### src/rtl/fifo_wr_arbiter.sv
// -----------------------------------------------------------------------------
// fifo_wr_arbiter
//
// Round-robin arbiter that shares the single write port of a FIFO among
// N_REQ requesters. The winner's index and data word are latched, written to
// the FIFO for one cycle, and the registered write acknowledge is checked.
// An accepted write returns a one-cycle done pulse to the requester. A refused
// write retries the same requester with the same data once the FIFO is no
// longer full.
//
// Optional build macro: FIFO_ARB_STATS_EN
//   defined   : saturating accepted-write and refused-write counters
//   undefined : no counter flops; acc_cnt and retry_cnt are tied to 0
//
// Ports:
//   clk           in   rising-edge clock
//   rst_n         in   asynchronous active-low reset
//   req           in   per-requester request, held until its done bit pulses
//   req_data      in   packed data words, slice i = [i*DATA_WIDTH +: DATA_WIDTH]
//   done          out  one-hot, one-cycle pulse: requester i's write accepted
//   busy          out  high whenever the arbiter is not in ARB
//   fifo_wr_en    out  FIFO write enable
//   fifo_data_in  out  FIFO write data
//   fifo_full     in   FIFO full flag
//   fifo_wr_ack   in   FIFO write acknowledge, valid the cycle after fifo_wr_en
//   fifo_overflow in   FIFO overflow flag, valid the cycle after fifo_wr_en
//   acc_cnt       out  accepted-write count (0 unless FIFO_ARB_STATS_EN)
//   retry_cnt     out  refused-with-overflow count (0 unless FIFO_ARB_STATS_EN)
//
// State | meaning
// ------+----------------------------------------------------------------
// ARB   | idle; pick the next requester from ptr when the FIFO is not full
// WR    | fifo_wr_en asserted with the latched data for this one cycle
// ACK   | sample fifo_wr_ack; done pulse on accept, HOLD on refusal
// HOLD  | refused write parked until fifo_full drops; same idx and data
// -----------------------------------------------------------------------------
module fifo_wr_arbiter #(
    parameter int N_REQ      = 4,
    parameter int DATA_WIDTH = 16
) (
    input  logic                        clk,
    input  logic                        rst_n,
    input  logic [N_REQ-1:0]            req,
    input  logic [N_REQ*DATA_WIDTH-1:0] req_data,
    output logic [N_REQ-1:0]            done,
    output logic                        busy,
    output logic                        fifo_wr_en,
    output logic [DATA_WIDTH-1:0]       fifo_data_in,
    input  logic                        fifo_full,
    input  logic                        fifo_wr_ack,
    input  logic                        fifo_overflow,
    output logic [15:0]                 acc_cnt,
    output logic [15:0]                 retry_cnt
);

    localparam int IW = (N_REQ > 1) ? $clog2(N_REQ) : 1;

    localparam logic [1:0] ST_ARB  = 2'd0;
    localparam logic [1:0] ST_WR   = 2'd1;
    localparam logic [1:0] ST_ACK  = 2'd2;
    localparam logic [1:0] ST_HOLD = 2'd3;

    logic [1:0]            state;
    logic [IW-1:0]         ptr;
    logic [IW-1:0]         idx;
    logic [DATA_WIDTH-1:0] data_q;

    logic [N_REQ-1:0]      cand;
    logic                  win_found;
    logic [IW-1:0]         win_idx;
    logic [DATA_WIDTH-1:0] slice [N_REQ];

    // A requester whose done pulse is out this cycle still has its stale req
    // high; masking with done keeps it from being granted a second time.
    assign cand = req & ~done;

    always_comb begin
        logic [IW:0] pos;
        win_found = 1'b0;
        win_idx   = '0;
        pos       = '0;
        for (int k = 0; k < N_REQ; k++) begin
            slice[k] = req_data[k*DATA_WIDTH +: DATA_WIDTH];
        end
        // Cyclic scan starting at ptr; the explicit subtract keeps the wrap
        // correct for non-power-of-two N_REQ.
        for (int k = 0; k < N_REQ; k++) begin
            pos = {1'b0, ptr} + (IW+1)'(k);
            if (pos >= (IW+1)'(N_REQ)) begin
                pos = pos - (IW+1)'(N_REQ);
            end
            if (!win_found && cand[pos[IW-1:0]]) begin
                win_found = 1'b1;
                win_idx   = pos[IW-1:0];
            end
        end
    end

    always_ff @(posedge clk or negedge rst_n) begin
        if (!rst_n) begin
            state      <= ST_ARB;
            ptr        <= '0;
            idx        <= '0;
            data_q     <= '0;
            fifo_wr_en <= 1'b0;
            done       <= '0;
        end else begin
            done       <= '0;
            fifo_wr_en <= 1'b0;
            case (state)
                ST_ARB: begin
                    if (win_found && !fifo_full) begin
                        idx        <= win_idx;
                        data_q     <= slice[win_idx];
                        fifo_wr_en <= 1'b1;
                        state      <= ST_WR;
                    end
                end
                ST_WR: begin
                    state <= ST_ACK;
                end
                ST_ACK: begin
                    if (fifo_wr_ack) begin
                        done  <= {{(N_REQ-1){1'b0}}, 1'b1} << idx;
                        ptr   <= (idx == IW'(N_REQ - 1)) ? '0 : idx + 1'b1;
                        state <= ST_ARB;
                    end else begin
                        state <= ST_HOLD;
                    end
                end
                ST_HOLD: begin
                    if (!fifo_full) begin
                        fifo_wr_en <= 1'b1;
                        state      <= ST_WR;
                    end
                end
                default: begin
                    state <= ST_ARB;
                end
            endcase
        end
    end

    // data_q is only loaded on a grant, so it doubles as the registered
    // write-data output and stays stable across retries.
    assign fifo_data_in = data_q;
    assign busy         = (state != ST_ARB);

`ifdef FIFO_ARB_STATS_EN
    logic [15:0] acc_q;
    logic [15:0] retry_q;

    always_ff @(posedge clk or negedge rst_n) begin
        if (!rst_n) begin
            acc_q   <= '0;
            retry_q <= '0;
        end else if (state == ST_ACK) begin
            if (fifo_wr_ack) begin
                if (acc_q != 16'hFFFF) begin
                    acc_q <= acc_q + 16'd1;
                end
            end else if (fifo_overflow) begin
                if (retry_q != 16'hFFFF) begin
                    retry_q <= retry_q + 16'd1;
                end
            end
        end
    end

    assign acc_cnt   = acc_q;
    assign retry_cnt = retry_q;
`else
    // Overflow only qualifies the retry counter, which is not built here.
    logic unused_overflow;
    assign unused_overflow = fifo_overflow;
    assign acc_cnt         = '0;
    assign retry_cnt       = '0;
`endif

endmodule
### config.mk
export PLATFORM = asap7
export DESIGN_NAME = fifo_wr_arbiter
export DESIGN_NICKNAME = d
export VERILOG_FILES = /design/src/rtl/fifo_wr_arbiter.sv
export SDC_FILE = /design/constraint.sdc
export NUM_CORES = 1
export LEC_CHECK = 0
export BUFFER_PORTS_ARGS = -buffer_cell BUFx4_ASAP7_75t_R
export CORE_ASPECT_RATIO = 2
export CORE_MARGIN = 1
export CORE_UTILIZATION = 51
export CORNER = BC
export CTS_CLUSTER_DIAMETER = 25
export DETAILED_ROUTE_END_ITERATION = 6
export MAX_ROUTING_LAYER = M5
export PLACE_DENSITY_LB_ADDON = 0.25
export SLEW_MARGIN = 20
export SYNTH_ARGS = -nofsm -noshare
export SYNTH_HDL_FRONTEND = slang
export SYNTH_SLANG_ARGS = --single-unit
### constraint.sdc
# times in ps, capacitances in fF
create_clock -name clk -period 463 [get_ports clk]
set_input_delay 23.15 -clock clk [delete_from_list [all_inputs] [get_ports clk]]
set_output_delay 23.15 -clock clk [all_outputs]
set_load 5 [all_outputs]
### asap7_excerpts/config.mk
# From asap7/config.mk (excerpt)
# A value set with ?= is a default, which the design's own settings replace.
export DONT_USE_CELLS          = *x1p*_ASAP7* *xp*_ASAP7*
export DONT_USE_CELLS          += SDF* ICG*
export IO_PLACER_H             ?= M4
export IO_PLACER_V             ?= M5
export PLACE_DENSITY ?= 0.60
export MIN_ROUTING_LAYER       ?= M2
export MIN_CLK_ROUTING_LAYER   ?= M4
export MAX_ROUTING_LAYER       ?= M7
### asap7_excerpts/tech.lef
# From asap7/lef/asap7_tech_1x_201209.lef (excerpt)
LAYER M1
  TYPE ROUTING ;
  DIRECTION VERTICAL ;
  PITCH 0.036 ;
  WIDTH 0.018 ;
END M1
LAYER M2
  TYPE ROUTING ;
  DIRECTION HORIZONTAL ;
  WIDTH 0.018 ;
  PITCH 0.045 0.036 ;
END M2
LAYER M3
  TYPE ROUTING ;
  DIRECTION VERTICAL ;
  PITCH 0.036 ;
  WIDTH 0.018 ;
END M3
LAYER M4
  TYPE ROUTING ;
  DIRECTION HORIZONTAL ;
  PITCH 0.048 ;
  WIDTH 0.024 ;
END M4
LAYER M5
  TYPE ROUTING ;
  DIRECTION VERTICAL ;
  PITCH 0.048 ;
  WIDTH 0.024 ;
END M5
LAYER M6
  TYPE ROUTING ;
  DIRECTION HORIZONTAL ;
  PITCH 0.064 ;
  WIDTH 0.032 ;
END M6
LAYER M7
  TYPE ROUTING ;
  DIRECTION VERTICAL ;
  PITCH 0.064 ;
  WIDTH 0.032 ;
  TYPE ROUTING ;
  DIRECTION VERTICAL ;
END M7
# From asap7/lef/asap7sc7p5t_28_R_1x_220121a.lef (excerpt)
SITE asap7sc7p5t
  CLASS CORE ;
  SIZE 0.054 BY 0.270 ;
END asap7sc7p5t
### asap7_excerpts/setRC.tcl
# From asap7/setRC.tcl (excerpt)
# kohm/um and fF/um, for estimates until the routed wires are extracted.
set_layer_rc -layer M2 -resistance 4.62311E-02 -capacitance 1.84542E-01
set_layer_rc -layer M3 -resistance 3.63251E-02 -capacitance 1.53955E-01
set_layer_rc -layer M4 -resistance 2.03083E-02 -capacitance 1.89434E-01
set_layer_rc -layer M5 -resistance 1.93005E-02 -capacitance 1.71593E-01
set_layer_rc -layer M6 -resistance 1.18619E-02 -capacitance 1.76146E-01
set_layer_rc -layer M7 -resistance 1.25311E-02 -capacitance 1.47030E-01
set_wire_rc -signal -resistance 3.23151E-02 -capacitance 1.73323E-01
set_wire_rc -clock -resistance 5.13971E-02 -capacitance 1.44549E-01
### asap7_excerpts/cells.lib
/* Excerpt of the cell library that the flow read, with its values unchanged. Cells: for some kinds
   of gate, the type with the most total area after synthesis (run 1). It also covers part of the
   worst setup path after layout (run 1). Delay tables are given for some arcs of that path, cut to
   the rows and columns near its slews and loads. Of an arc's conditions, only those that set its
   delay on the path are kept. The other tables are samples, cut to their first index points. Units
   and nominal conditions, the same in each file, are given once. Everything else is left out. */
/* asap7/lib/NLDM/asap7sc7p5t_AO_RVT_FF_nldm_211120.lib.gz */
library (asap7sc7p5t_AO_RVT_FF_nldm_211120) {
  delay_model : table_lookup;
  capacitive_load_unit (1,ff);
  leakage_power_unit : "1pW";
  time_unit : "1ps";
  voltage_unit : "1V";
  nom_temperature : 0;
  nom_voltage : 0.77;
  operating_conditions (PVT_0P77V_0C) {
    process : 1;
    temperature : 0;
    voltage : 0.77;
  }
  lu_table_template (delay_template_7x7_x1) {
    variable_1 : input_net_transition;
    variable_2 : total_output_net_capacitance;
  }
  power_lut_template (power_template_7x7_x1) {
    variable_1 : input_transition_time;
    variable_2 : total_output_net_capacitance;
  }
  cell (AOI221x1_ASAP7_75t_R) {
    area : 0.20412;
    leakage_power () {
      value : 61.2019;
    }
    pin (Y) {
      direction : output;
      function : "(!A1 * !B1 * !C) + (!A1 * !B2 * !C) + (!A2 * !B1 * !C) + (!A2 * !B2 * !C)";
      timing () {
        related_pin : "C";
        timing_sense : negative_unate;
        timing_type : combinational;
        when : "(A1 * !A2 * B1 * !B2)";
        cell_rise (delay_template_7x7_x1) {
          index_1 ("40, 80, 160");
          index_2 ("0.72, 1.44, 2.88");
          values ( \
            "16.26, 20.4047, 27.2505", \
            "20.5497, 25.7878, 34.6086", \
            "25.7076, 32.5381, 44.0489" \
          );
        }
      }
      internal_power () {
        related_pin : "C";
        when : "(!A1 * !A2 * !B1 * !B2)";
        rise_power (power_template_7x7_x1) {
          index_1 ("5, 10, 20");
          index_2 ("0.72, 1.44");
          values ( \
            "0.271963, 0.275277", \
            "0.265318, 0.268745", \
            "0.264498, 0.267026" \
          );
        }
      }
    }
    pin (A1) {
      direction : input;
      capacitance : 0.975663;
      rise_capacitance : 0.958602;
      fall_capacitance : 0.975663;
    }
    pin (A2) {
      direction : input;
      capacitance : 0.929709;
      rise_capacitance : 0.919729;
      fall_capacitance : 0.929709;
    }
    pin (B1) {
      direction : input;
      capacitance : 0.978058;
      rise_capacitance : 0.962469;
      fall_capacitance : 0.978058;
    }
    pin (B2) {
      direction : input;
      capacitance : 0.937198;
      rise_capacitance : 0.927948;
      fall_capacitance : 0.937198;
    }
    pin (C) {
      direction : input;
      capacitance : 0.953341;
      rise_capacitance : 0.953341;
      fall_capacitance : 0.952166;
    }
  }
}
/* asap7/lib/NLDM/asap7sc7p5t_INVBUF_RVT_FF_nldm_220122.lib.gz */
library (asap7sc7p5t_INVBUF_RVT_FF_nldm_211120) {
  cell (BUFx2_ASAP7_75t_R) {
    area : 0.0729;
    leakage_power () {
      value : 86.9786;
    }
    pin (Y) {
      direction : output;
      function : "A";
    }
    pin (A) {
      direction : input;
      capacitance : 0.577042;
      rise_capacitance : 0.577042;
      fall_capacitance : 0.576706;
    }
  }
}
/* asap7/lib/NLDM/asap7sc7p5t_OA_RVT_FF_nldm_211120.lib.gz */
library (asap7sc7p5t_OA_RVT_FF_nldm_211120) {
  lu_table_template (delay_template_7x7_x1) {
    variable_1 : input_net_transition;
    variable_2 : total_output_net_capacitance;
  }
  cell (OAI21x1_ASAP7_75t_R) {
    area : 0.11664;
    pin (Y) {
      direction : output;
      function : "(!A1 * !A2) + (!B)";
      timing () {
        related_pin : "A2";
        timing_sense : negative_unate;
        timing_type : combinational;
        cell_fall (delay_template_7x7_x1) {
          index_1 ("10, 20");
          index_2 ("23.04, 46.08");
          values ( \
            "51.7664, 97.5718", \
            "53.7934, 99.5353" \
          );
        }
      }
    }
    pin (A1) {
      direction : input;
      capacitance : 1.23921;
      rise_capacitance : 1.23921;
      fall_capacitance : 1.22492;
    }
    pin (A2) {
      direction : input;
      capacitance : 1.07892;
      rise_capacitance : 1.07761;
      fall_capacitance : 1.07892;
    }
    pin (B) {
      direction : input;
      capacitance : 1.37889;
      rise_capacitance : 1.37827;
      fall_capacitance : 1.37889;
    }
  }
}
/* asap7/lib/NLDM/asap7sc7p5t_SIMPLE_RVT_FF_nldm_211120.lib.gz */
library (asap7sc7p5t_SIMPLE_RVT_FF_nldm_250407) {
  lu_table_template (delay_template_7x7) {
    variable_1 : input_net_transition;
    variable_2 : total_output_net_capacitance;
  }
  cell (AND3x1_ASAP7_75t_R) {
    area : 0.08748;
    cell_leakage_power : 64.4823;
    leakage_power () {
      value : 64.4823;
    }
    pin (Y) {
      direction : output;
      function : "(A * B * C)";
    }
    pin (A) {
      direction : input;
      capacitance : 0.653322;
      rise_capacitance : 0.652422;
      fall_capacitance : 0.653322;
    }
    pin (B) {
      direction : input;
      capacitance : 0.612447;
      rise_capacitance : 0.612447;
      fall_capacitance : 0.601276;
    }
    pin (C) {
      direction : input;
      capacitance : 0.645417;
      rise_capacitance : 0.645417;
      fall_capacitance : 0.633478;
    }
  }
  cell (NAND2x1_ASAP7_75t_R) {
    area : 0.08748;
    pin (Y) {
      direction : output;
      function : "(!A) + (!B)";
      timing () {
        related_pin : "A";
        timing_sense : negative_unate;
        timing_type : combinational;
        cell_rise (delay_template_7x7) {
          index_1 ("10, 20, 40, 80");
          index_2 ("2.88, 5.76, 11.52");
          values ( \
            "15.3268, 23.0008, 38.2052", \
            "18.764, 26.4519, 41.6977", \
            "24.8797, 33.49, 48.736", \
            "33.6571, 44.9163, 62.784" \
          );
        }
      }
    }
    pin (A) {
      direction : input;
      capacitance : 1.07898;
      rise_capacitance : 1.07898;
      fall_capacitance : 1.04531;
    }
    pin (B) {
      direction : input;
      capacitance : 1.08055;
      rise_capacitance : 1.07894;
      fall_capacitance : 1.08055;
    }
  }
}
/* asap7/lib/NLDM/asap7sc7p5t_SEQ_RVT_FF_nldm_220123.lib */
library (asap7sc7p5t_SEQ_RVT_FF_nldm_220123) {
  lu_table_template (delay_template_7x7) {
    variable_1 : input_net_transition;
    variable_2 : total_output_net_capacitance;
  }
  power_lut_template (passive_power_template_7x1) {
    variable_1 : input_transition_time;
  }
  cell (DFFASRHQNx1_ASAP7_75t_R) {
    area : 0.37908;
    leakage_power () {
      value : 190.671;
    }
    pin (QN) {
      direction : output;
      function : "IQN";
      timing () {
        related_pin : "CLK";
        timing_sense : non_unate;
        timing_type : rising_edge;
        cell_fall (delay_template_7x7) {
          index_1 ("5, 10, 20");
          index_2 ("1.44, 2.88, 5.76");
          values ( \
            "40.4407, 46.7566, 56.3899", \
            "41.9779, 48.2945, 57.9249", \
            "44.7739, 51.0991, 60.73" \
          );
        }
      }
    }
    pin (CLK) {
      direction : input;
      capacitance : 0.503152;
      rise_capacitance : 0.503152;
      fall_capacitance : 0.502958;
      internal_power () {
        when : "(!D * !RESETN * !SETN * !QN)";
        rise_power (passive_power_template_7x1) {
          index_1 ("5, 10");
          values ( \
            "0.3345, 0.32966" \
          );
        }
      }
    }
    pin (D) {
      direction : input;
      capacitance : 0.623429;
      rise_capacitance : 0.623429;
      fall_capacitance : 0.620511;
    }
    pin (RESETN) {
      direction : input;
      capacitance : 0.802909;
      rise_capacitance : 0.802909;
      fall_capacitance : 0.800303;
    }
    pin (SETN) {
      direction : input;
      capacitance : 1.16446;
      rise_capacitance : 1.16211;
      fall_capacitance : 1.16446;
    }
    ff (IQN,IQNN) {
      clear : "!SETN";
      clocked_on : "CLK";
      next_state : "!D";
      preset : "!RESETN";
    }
  }
}
Cells and area after synthesis (run 1), for the excerpt's cell types.
Instances and area: DFFASRHQNx1 (number 27, area 10.235 µm²); AOI221x1 (number 15, area 3.062 µm²); AND3x1 (number 32, area 2.799 µm²); BUFx2 (number 36, area 2.624 µm²); NAND2x1 (number 11, area 0.962 µm²); OAI21x1 (number 2, area 0.233 µm²); other types (27) (number 108, area 11.795 µm²); total (number 231, area 31.712 µm²).

Worst setup path after layout (run 1), arc by arc. Loads are pin plus wire capacitance. Wire resistance can move a delay away from a plain table lookup.

Path type: reg-to-reg. Launch clock arrival: 40.0 ps.

Arc by arc: DFFASRHQNx1 (arc CLK -> QN, transitions rise -> fall, input wire delay 0.0 ps, input slew 19.6 ps, load 3.21 fF, arc delay 52.0 ps); NAND2x1 (arc A -> Y, transitions fall -> rise, input wire delay 0.2 ps, input slew 29.0 ps, load 4.09 fF, arc delay 24.8 ps); OA211x2 (arc B -> Y, transitions rise -> rise, input wire delay 0.1 ps, input slew 33.1 ps, load 2.14 fF, arc delay 26.7 ps); OAI21x1 (arc A2 -> Y, transitions rise -> fall, input wire delay 0.2 ps, input slew 13.1 ps, load 25.60 fF, arc delay 53.5 ps); NAND2x2 (arc A -> Y, transitions fall -> rise, input wire delay 1.2 ps, input slew 128.1 ps, load 36.08 fF, arc delay 92.1 ps); AOI211x1 (arc A2 -> Y, transitions rise -> fall, input wire delay 9.0 ps, input slew 143.5 ps, load 1.10 fF, arc delay 36.2 ps); AOI221x1 (arc C -> Y, transitions fall -> rise, input wire delay 0.1 ps, input slew 41.3 ps, load 0.97 fF, arc delay 17.8 ps).

Arrival: 354.1 ps. Required time: 489.9 ps. Setup slack: 135.8 ps.

==> flow_summary.json, run 1 <==
{
  "hold_viol_final": 1,
  "grt_max_degree": 33,
  "setup_viol": 0,
  "boundaryPins": 127,
  "maxSlewHeadroom": 0.4807,
  "p_sw_uw": 289.4,
  "clock-sinks": 27,
  "period_share": 0.7066,
  "place.gp.congestion": 0.5730,
  "grt_usage": 0.1125,
  "dpl.cell_count": 416,
  "area_growth_pct": 33.97,
  "post-route-drc-count": 0,
  "wire_per_inst_um": 1.686,
  "drive_gt1_frac": 0.3658,
  "slew_viol_final": 0,
  "die_w_um": 7.575,
  "synth.most_common_cell": "BUFx2",
  "antenna-diode-count": 0,
  "die_area_um2": 99.61,
  "p_per_area_nw_per_um2": 14670,
  "yosys.area.top_type": "DFFASRHQNx1",
  "tightest_slew_ps": 166.2,
  "fin_skew_ps": 1.946,
  "fin_nets": 413,
  "synthCells": 231,
  "post_synth_instance_area_um2": 31.71,
  "seqPwrFrac": 0.299,
  "grt_util_m4": 0.02641,
  "ant_nets": 0,
  "grt_overflow": 0,
  "synthDistinctLibCells": 33,
  "core-area_um2": 60.97,
  "root_buffer": "BUFx4",
  "min_period_ps": 327.2,
  "p_leak_uw": 0.02046,
  "clock_path_buffers": 2,
  "fmax_mhz": 3056,
  "crit_path_end_kind": "flip-flop",
  "avgSynthCellArea_um2": 0.1373,
  "synth_ff_type": "DFFASRHQNx1",
  "violations": "negative hold slack",
  "top_usage_layer": "M2",
  "start_util": 0.5201,
  "hold_path.class": "in2async",
  "via_count": 2501,
  "pwr-share-comb": 0.632,
  "cp_data_required_time_ps": 490,
  "yosys-top-cells-count": "BUFx2 (36), AND3x1 (32), DFFASRHQNx1 (27)",
  "clk_latency_ps": 40,
  "viasPerCell": 5.941,
  "path_class": "reg2reg",
  "grtUsagem2": 0.1816,
  "dp_worst_setup_slack_ps": 139.0,
  "dp_hpwl_um": 560.6,
  "whs_ps": -0.06478,
  "yosysWarningCount": 1,
  "cp_max_fo": 32,
  "drv_cap": 0,
  "post-route-util": 0.6968,
  "grt_pass1_vias": 2484,
  "startpoint_type": "flip-flop",
  "rsz0062_at_grt": "no",
  "cts_htree_levels": 1,
  "routed_wl_um": 710,
  "synth_top_area_frac": 0.3228,
  "postCtsSetupBuffers": 0,
  "ys_seq_elements": 27,
  "ir_worst_vdd_mv": 7.907,
  "p_sw_frac": 0.4643,
  "drt_iter0_drc": 36,
  "tns_ps": 0,
  "clk_pin_slew_ps": 20,
  "fin_cells": 421,
  "grt_pass1_wl_mm": 1.153,
  "nFillCells": 334,
  "dr.pass1.iters": 3,
  "cts_tree": "done",
  "postSynth.asyncResetShare": 1.000,
  "netlist_top_cells_area": "DFFASRHQNx1 (32%), AOI221x1 (9.7%), AND3x1 (8.8%)",
  "use_m3": 0.1759,
  "status": "finished, violations left",
  "clockPowerShare": 0.069,
  "power.internal_uw": 333.9,
  "cts_buffers": 3,
  "die_y_um": 13.15,
  "ys_seq_area_frac": 0.3228,
  "fin_ws_ps": 135.8,
  "portBuffers": 93,
  "cp.arrival_ps": 354,
  "num_rows": 41
}
power groups by stage:
stage	logic [µW]	registers (µW)	clock network (µW)
floorplan	340	178	0
detailed placement	395	188	0
global placement	390	188	0
global route	411	189	45.5
finish	394	186	43.2
CTS	396	186	44.1
path summary, 6_finish.rpt:
| kind | start | end | slack, ps | depth (start not counted) |
|---|---|---|---|---|
| hold / removal | rst_n | done[1]$_DFF_PN0_ | -0.06 | 2 |
| setup reg to reg | done[0]$_DFF_PN0_ | fifo_data_in[3]$_DFFE_PN0P_ | 136 | 6 |
| max in group asynchronous | rst_n | fifo_data_in[4]$_DFFE_PN0P_ | 449 | 2 |
| hold reg to reg | fifo_data_in[1]$_DFFE_PN0P_ | fifo_data_in[1]$_DFFE_PN0P_ | 46 | 1 |
| min in group clk | req_data[54] | fifo_data_in[6]$_DFFE_PN0P_ | 3 | 3 |
| setup / recovery | done[0]$_DFF_PN0_ | fifo_data_in[3]$_DFFE_PN0P_ | 136 | 6 |
worst max-delay path: stages (launching register included):
cell,delay (ps)
DFFASRHQNx1,52
NAND2x1,25
OA211x2,27
OAI21x1,54
NAND2x2,92
AOI211x1,36
AOI221x1,18
layer usage:
metal / share of wire / wire length, µm / vias up
M4: 0.097 / 69 / 78
M2: 0.34 / 242 / 1293
M3: 0.48 / 341 / 191
M5: 0.079 / 56 / 0
M1: - / - / 939
M6: 0 / 0 / 0
M7: 0 / 0 / -
final cells by class:
class	count	area [µm²]	share of cell area
multi-input cells	129	16.13	0.3795
flip-flops and latches	27	10.24	0.2409
repair buffers	95	9.652	0.2272
tie cells	59	2.581	0.06074
well taps	82	2.391	0.05628
inverters	25	1.123	0.02642
clock buffers	4	0.3791	0.008922
registers in the layout (all words and copies together), names as in the netlist:
register,count
state,2
done,4
fifo_wr_en,1
fifo_data_in,16
ptr,2
idx,2
per-stage QoR:
stage                     power [µW]  hold WS (ps)  cell area [µm²]
after floorplan                518.1         6.247            34.20
after global placement         577.3         33.25            42.03
after detailed placement       583.4         33.11            42.03
after CTS                      625.9         2.211            42.49
after global routing           645.7         1.250            42.49
final                          623.3      -0.06478            42.49
cell families after synthesis:
| group | count (synthesis) | share of synthesized area |
|---|---|---|
| and+or+nand+nor | 61 | 0.1789 |
| other | 2 | 0.002759 |
| xor gates and xnor gates | 1 | 0.005057 |
| DFF | 27 | 0.3228 |
| AOI/OAI and AO/OA | 67 | 0.3246 |
| buffers and inverters | 73 | 0.1660 |
what timing repair did:
item                      in CTS  in global routing
gates resized for setup        0                  0
hold buffers                   1                  0
hold endpoints to repair      27                  0
layout by cell type, fill, tap and decap left out:
| master | n |
|---|---|
| OR4x2 | 1 |
| AO31x2 | 1 |
| NOR2x1 | 3 |
| INVx2 | 2 |
| AND2x2 | 5 |
| AO221x1 | 1 |
| TIELOx1 | 32 |
| OR3x1 | 3 |
| NAND2x2 | 1 |
| AND3x1 | 32 |
| OAI21x1 | 2 |
| AOI21x1 | 16 |
| BUFx4 | 96 |
| OA31x2 | 1 |
| OA211x2 | 3 |
| DFFASRHQNx1 | 27 |
| BUFx2 | 2 |
| AND2x4 | 1 |
| TIEHIx1 | 27 |
| AOI221x1 | 15 |
| BUFx3 | 1 |
| AOI22x1 | 2 |
| OR3x4 | 1 |
| INVx1 | 23 |
| OR2x2 | 1 |
| AO211x2 | 1 |
| NAND3x1 | 2 |
| OA21x2 | 5 |
| OA222x2 | 1 |
| AO21x1 | 4 |
| NAND2x1 | 11 |
| XOR2x2 | 1 |
| AOI211x1 | 15 |
Power figures use the tool's default switching activity.
==> inputs of run 2 (changes only) <==
- ABC_AREA: unset -> 1
- clock period: 463 -> 341 ps (I/O delays scaled with it)
==> run 2 against run 1 <==
Net effect:
- the run now ends clean
- combinational power rose to 2.8 times the previous value
- hold slack improved by 2.7 ps
- cell area rose by 22%
- register-to-register slack got worse by 81 ps
- critical endpoint is now fifo_data_in[4]$_DFFE_PN0P_
- clock skew rose by 0.81 ps
- global-route usage rose by 0.70 points
- critical path type unchanged
- synthesized area rose by 30%
- cell count rose by 34%
- die area rose by 23%
- worst setup slack got worse by 81 ps
- sequential cell count did not move
- non-clock buffer count rose by 9
==> flow_summary.json, run 2 <==
{
  "clock-sinks": 27,
  "reg2reg_slack_ps": 54,
  "antenna-diode-count": 0,
  "grt_pass1_wl_mm": 1.406,
  "startpoint_type": "flip-flop",
  "drt_iter0_drc": 51,
  "design_area_um2": 51.82,
  "place.gp.congestion": 0.5834,
  "area_growth_pct": 25.98,
  "status": "complete, no violations",
  "clk_pin_slew_ps": 23,
  "critical_path.top_delay_family": "buffers and inverters",
  "synthDistinctLibCells": 30,
  "cp_num_buf_inv": 3,
  "root_buffer": "BUFx4",
  "ys_seq_elements": 27,
  "slew_viol_final": 0,
  "ys_seq_area_frac": 0.2488,
  "crit_path_top_delay_cell": "DFFASRHQNx1",
  "die_area_um2": 122.7,
  "cts_htree_levels": 1,
  "synthCells": 360,
  "synth_top_area_frac": 0.2488,
  "grt_overflow": 0,
  "post_synth_instance_area_um2": 41.13,
  "grt_max_degree": 37,
  "worst-path-stages": 13,
  "ir_worst_vdd_mv": 7.672,
  "fmax_mhz": 3490,
  "p_leak_uw": 0.02691,
  "setup_viol": 0,
  "tns_ps": 0,
  "cts_buffers": 3,
  "cp_max_fo": 25,
  "hold_path.class": "in2reg",
  "via_count": 3162,
  "netlist_top_cells_area": "DFFASRHQNx1 (25%), AOI21x1 (22%), INVx1 (7.4%)",
  "cp_data_required_time_ps": 370,
  "crit_path_end_kind": "flip-flop",
  "rsz0062_at_grt": "no",
  "dpl.cell_count": 558,
  "core-area_um2": 78.47,
  "clock_path_buffers": 2,
  "wire_per_inst_um": 1.572,
  "boundaryPins": 127,
  "clk_latency_ps": 42,
  "r2r_cells": 13,
  "grt_pass1_vias": 3236,
  "fin_nets": 548,
  "cp.arrival_ps": 316,
  "num_rows": 46,
  "r2r_end": "fifo_data_in[4]$_DFFE_PN0P_",
  "synth.most_common_cell": "AOI21x1",
  "viasPerCell": 5.587,
  "post-route-drc-count": 0,
  "largest_reg_flops": 16,
  "drive_gt1_frac": 0.2975,
  "cts_tree": "done",
  "dr.pass1.iters": 3,
  "avgSynthCellArea_um2": 0.1143,
  "dpl_cell_area_um2": 51.12,
  "path_class": "reg2reg",
  "die_w_um": 8.350,
  "tightest_slew_ps": 98.11,
  "fin_skew_ps": 2.760,
  "start_util": 0.5241,
  "grt_usage": 0.1194,
  "crit_path_frequent_cell": "AOI21x1",
  "yosys-top-cells-count": "AOI21x1 (76), INVx1 (70), BUFx2 (35)",
  "final_common_cell": "BUFx4",
  "portBuffers": 93,
  "dp_hpwl_um": 737.2,
  "reg2reg_from": "ptr[0]$_DFFE_PN0P_",
  "postSynth.asyncResetShare": 1.000,
  "cp_cell_sequence": "BUFx3 > INVx2 > AOI21x1 > NOR2x2 > NOR2x2 > NAND2x2 > NOR2x2 > NAND2x2 > BUFx3 > AOI21x1 > NOR2x1 > AOI21x1 > AOI21x1",
  "p_per_area_nw_per_um2": 27050,
  "yosys.area.top_type": "DFFASRHQNx1",
  "fin_cells": 566,
  "die_y_um": 14.70,
  "postCtsSetupBuffers": 0,
  "drv_cap": 0,
  "final_cell_mix": "BUFx4 (96), AOI21x1 (76), INVx1 (70), TIELOx1 (32)",
  "crit_start": "ptr[0]$_DFFE_PN0P_",
  "endpoint": "fifo_data_in[4]$_DFFE_PN0P_",
  "period_share": 0.8403,
  "max_stage_delay_ps": 42,
  "routed_wl_um": 890,
  "min_period_ps": 286.5,
  "power_uw": 1402,
  "yosysWarningCount": 1,
  "maxSlewHeadroom": 0.6934,
  "synth_ff_type": "DFFASRHQNx1",
  "ant_nets": 0,
  "hold_viol_final": 0
}
[run 2: kinds of logic after synthesis]
group / share of synthesized area
and+or+nand+nor: 0.2123
AOI/OAI and AO/OA: 0.3173
xor gates and xnor gates: 0.008153
other: 0.002127
DFF: 0.2488
buffers and inverters: 0.2113
[run 2: worst reg2reg max path, stage by stage (launching register included)]
cell         delay (ps)
DFFASRHQNx1          42
BUFx3                28
INVx2                22
AOI21x1              17
NOR2x2               14
NOR2x2               16
NAND2x2              14
NOR2x2               11
NAND2x2              13
BUFx3                39
AOI21x1              25
NOR2x1               11
AOI21x1              10
AOI21x1              11
[run 2: final cells by class]
class,count,area [µm²]
repair buffers,104,10.51
well taps,92,2.683
clock inverters,1,0.1021
multi-input cells,207,22.12
inverters,73,3.281
clock buffers,3,0.3062
flip-flops and latches,27,10.24
tie cells,59,2.581
fillers,461,26.65
[run 2: metal layers]
| metal | vias up | wire length, µm | global-route usage |
|---|---|---|---|
| M5 | 0 | 78 | 0.05079 |
| M6 | 0 | 0 | - |
| M3 | 208 | 478 | 0.2066 |
| M1 | 1264 | - | - |
| M4 | 70 | 80 | 0.03389 |
| M7 | - | 0 | - |
| M2 | 1620 | 252 | 0.1521 |
[run 2: how the worst min path moves through the flow]
| stage | startpoint | endpoint | slack (ps) | cells past startpoint |
|---|---|---|---|---|
| floorplan | rst_n | done[0]$_DFF_PN0_ | 0.1 | 0 |
| global placement | rst_n | fifo_data_in[12]$_DFFE_PN0P_ | 25 | 1 |
| detailed placement | rst_n | fifo_data_in[15]$_DFFE_PN0P_ | 26 | 1 |
| CTS | req_data[28] | fifo_data_in[12]$_DFFE_PN0P_ | 2 | 5 |
| global route | fifo_full | state[0]$_DFFE_PN0P_ | 1 | 3 |
| finish | req_data[28] | fifo_data_in[12]$_DFFE_PN0P_ | 3 | 5 |
[run 2: metrics by stage]
stage | utilization | worst slack, ps | hold slack (ps)
after CTS | 0.6603 | 58.84 | 2.469
after global routing | 0.6603 | 44.10 | 1.384
after detailed placement | 0.6514 | 61.05 | 25.59
final | 0.6603 | 54.46 | 2.588
after global placement | 0.6514 | 65.12 | 25.12
after floorplan | - | 99.57 | 0.1465
[run 2: what timing repair did]
item                                   4_1_cts  5_1_grt
gates resized for setup                      0        0
hold buffers                                 4        0
setup endpoints to repair                    0        0
endpoints found under the hold margin       30        0
[run 2: report_power, final]
part	internal (µW)	switching (µW)
sequential	190	38.3
combinational	407	702
clock	23.9	40.7
==> inputs of run 3 (changes only) <==
- CORE_UTILIZATION: 51 -> 46
- clock period: 341 -> 250 ps (I/O delays scaled with it)
==> run 3 against run 2 <==
Net effect:
- core utilization decreased by 1.4 points
- routed wire length increased by 6.2%
- cell count increased by 10%
- critical path type unchanged
- highest routed layer unchanged
- worst setup slack got worse by 52 ps
- the run now ends with negative hold slack unresolved
==> flow_summary.json, run 3 (synthesis gave the netlist of run 2 again) <==
{
  "boundaryPins": 127,
  "grt_pass1_vias": 3484,
  "tightest_slew_ps": 91.06,
  "num_rows": 49,
  "crit_path_top_delay_cell": "DFFASRHQNx1",
  "whs_ps": -0.4803,
  "dp_hpwl_um": 772.4,
  "power.internal_uw": 974.8,
  "core-area_um2": 87.87,
  "status": "finished, violations left",
  "cts_buffers": 3,
  "m3_length_um": 536,
  "place.gp.congestion": 0.6129,
  "crit_path_frequent_cell": "NAND2x2",
  "nFillCells": 510,
  "final_common_cell": "BUFx4",
  "max_stage_delay_ps": 52,
  "power_uw": 2107,
  "pwr-share-comb": 0.811,
  "maxSlewHeadroom": 0.7154,
  "die_y_um": 15.37,
  "final_cell_mix": "BUFx4 (96), AOI21x1 (76), INVx1 (70), BUFx2 (38), TIELOx1 (32)",
  "ir_worst_vdd_mv": 10.06,
  "grt_max_degree": 28,
  "post-route-drc-count": 0,
  "largest_reg_flops": 16,
  "clk_pin_slew_ps": 24,
  "routed_wl_um": 945,
  "period_share": 0.9910,
  "p_sw_uw": 1132,
  "cp.arrival_ps": 278,
  "min_period_ps": 247.8,
  "slew_viol_final": 0,
  "root_buffer": "BUFx4",
  "cp_cell_sequence": "BUFx6f > XNOR2x2 > OAI21x1 > NAND2x2 > INVx2 > OAI21x1 > NAND2x2 > NAND2x2 > INVx5 > NAND2x1 > AOI21x1 > AOI21x1",
  "wl_m4_um": 71,
  "die_area_um2": 133.5,
  "wire_per_inst_um": 1.517,
  "fin_skew_ps": 3.461,
  "critical_path.top_delay_family": "simple AND/OR/NAND/NOR gates",
  "grt_pass1_wl_mm": 1.492,
  "grt_usage": 0.1139,
  "setup_viol": 0,
  "hold_path.class": "in2reg",
  "clock-sinks": 27,
  "dp_worst_setup_slack_ps": 0.5071,
  "cts_tree": "done",
  "rsz0062_at_grt": "yes",
  "p_sw_frac": 0.5374,
  "worst-path-stages": 12,
  "drive_gt1_frac": 0.3752,
  "cp_num_buf_inv": 3,
  "ant_nets": 0,
  "hold_viol_final": 3,
  "via_count": 3358,
  "fin_nets": 599,
  "clock_path_buffers": 2,
  "fmax_mhz": 4036,
  "drv_cap": 0,
  "viasPerCell": 5.390,
  "m2_length_um": 262,
  "cp_data_required_time_ps": 280,
  "fin_ws_ps": 2.245,
  "area_growth_pct": 38.18,
  "p_leak_uw": 0.03111,
  "min_path_cells": 5,
  "cts_htree_levels": 1,
  "r2r_cells": 12,
  "cp_max_fo": 8,
  "startpoint_type": "flip-flop",
  "portBuffers": 93,
  "dr.pass1.iters": 4,
  "p_per_area_nw_per_um2": 37080,
  "clockPowerShare": 0.042,
  "antenna-diode-count": 0,
  "clk_latency_ps": 43,
  "violations": "negative hold slack",
  "start_util": 0.4681,
  "crit_path_end_kind": "flip-flop",
  "seqPwrFrac": 0.147,
  "drt_iter0_drc": 46,
  "post-route-util": 0.6468,
  "path_class": "reg2reg",
  "grt_overflow": 0,
  "die_w_um": 8.686
}
run 3: cell type report:
cell class	count	area, µm²	area share
sequential	27	10.24	0.1801
clock inverter	1	0.1021	0.001796
timing repair inverter	1	0.08748	0.001539
tie	59	2.581	0.04541
multi-input combinational	207	22.41	0.3943
clock buffer	3	0.3062	0.005387
timing repair buffer	154	14.97	0.2635
inverter	73	3.281	0.05772
tap	98	2.858	0.05028
run 3: timing repair:
action	in CTS	in global routing
setup endpoints to repair	9	16
endpoints found under the hold margin	44	3
gates resized for setup	1	13
setup buffers	2	3
pin swaps	0	5
hold buffers	35	3
gates cloned	1	3
run 3: path summary, 6_finish.rpt:
| kind | start | end | slack (ps) |
|---|---|---|---|
| worst max register to register | ptr[0]$_DFFE_PN0P_ | fifo_data_in[5]$_DFFE_PN0P_ | 2 |
| max in group asynchronous | rst_n | fifo_wr_en$_DFF_PN0_ | 223 |
| worst max-delay path | ptr[0]$_DFFE_PN0P_ | fifo_data_in[5]$_DFFE_PN0P_ | 2 |
| worst min register to register | idx[1]$_DFFE_PN0P_ | done[0]$_DFF_PN0_ | 46 |
| min in group asynchronous | rst_n | fifo_data_in[15]$_DFFE_PN0P_ | 6 |
| worst min-delay path | req_data[24] | fifo_data_in[8]$_DFFE_PN0P_ | -0.5 |
run 3: per-layer routing:
| layer | GRT usage | share of wire | vias up |
|---|---|---|---|
| M1 | - | - | 1365 |
| M2 | 0.1415 | 0.28 | 1711 |
| M3 | 0.2071 | 0.57 | 206 |
| M4 | 0.02508 | 0.075 | 76 |
| M5 | 0.04810 | 0.078 | 0 |
| M6 | - | 0 | 0 |
| M7 | - | 0 | - |
run 3: metrics by stage:
step	setup TNS [ps]	instance area, µm²	instances
after global routing	-39.52	56.83	623
after global placement	0	52.46	572
after detailed placement	0	52.46	572
final	0	56.83	623
after floorplan	0	43.62	417
after CTS	0	55.68	614
run 3: power groups by stage:
| stage | Clock [µW] | Combinational, µW | Sequential, µW |
|---|---|---|---|
| after floorplan | 0 | 1450 | 308 |
| after global placement | 0 | 1580 | 313 |
| after detailed placement | 0 | 1590 | 314 |
| after CTS | 89.9 | 1630 | 309 |
| after global routing | 92.9 | 1780 | 314 |
| final | 89.5 | 1710 | 309 |
run 3: worst reg2reg max path, delay by kind of cell (launching register included):
family                 cells  stage delay, ps
AND/OR/NAND/NOR            4              64
flip-flops                 1              51
AO/OA/AOI/OAI              4              48
buffers and inverters      3              45
XOR/XNOR                   1              27
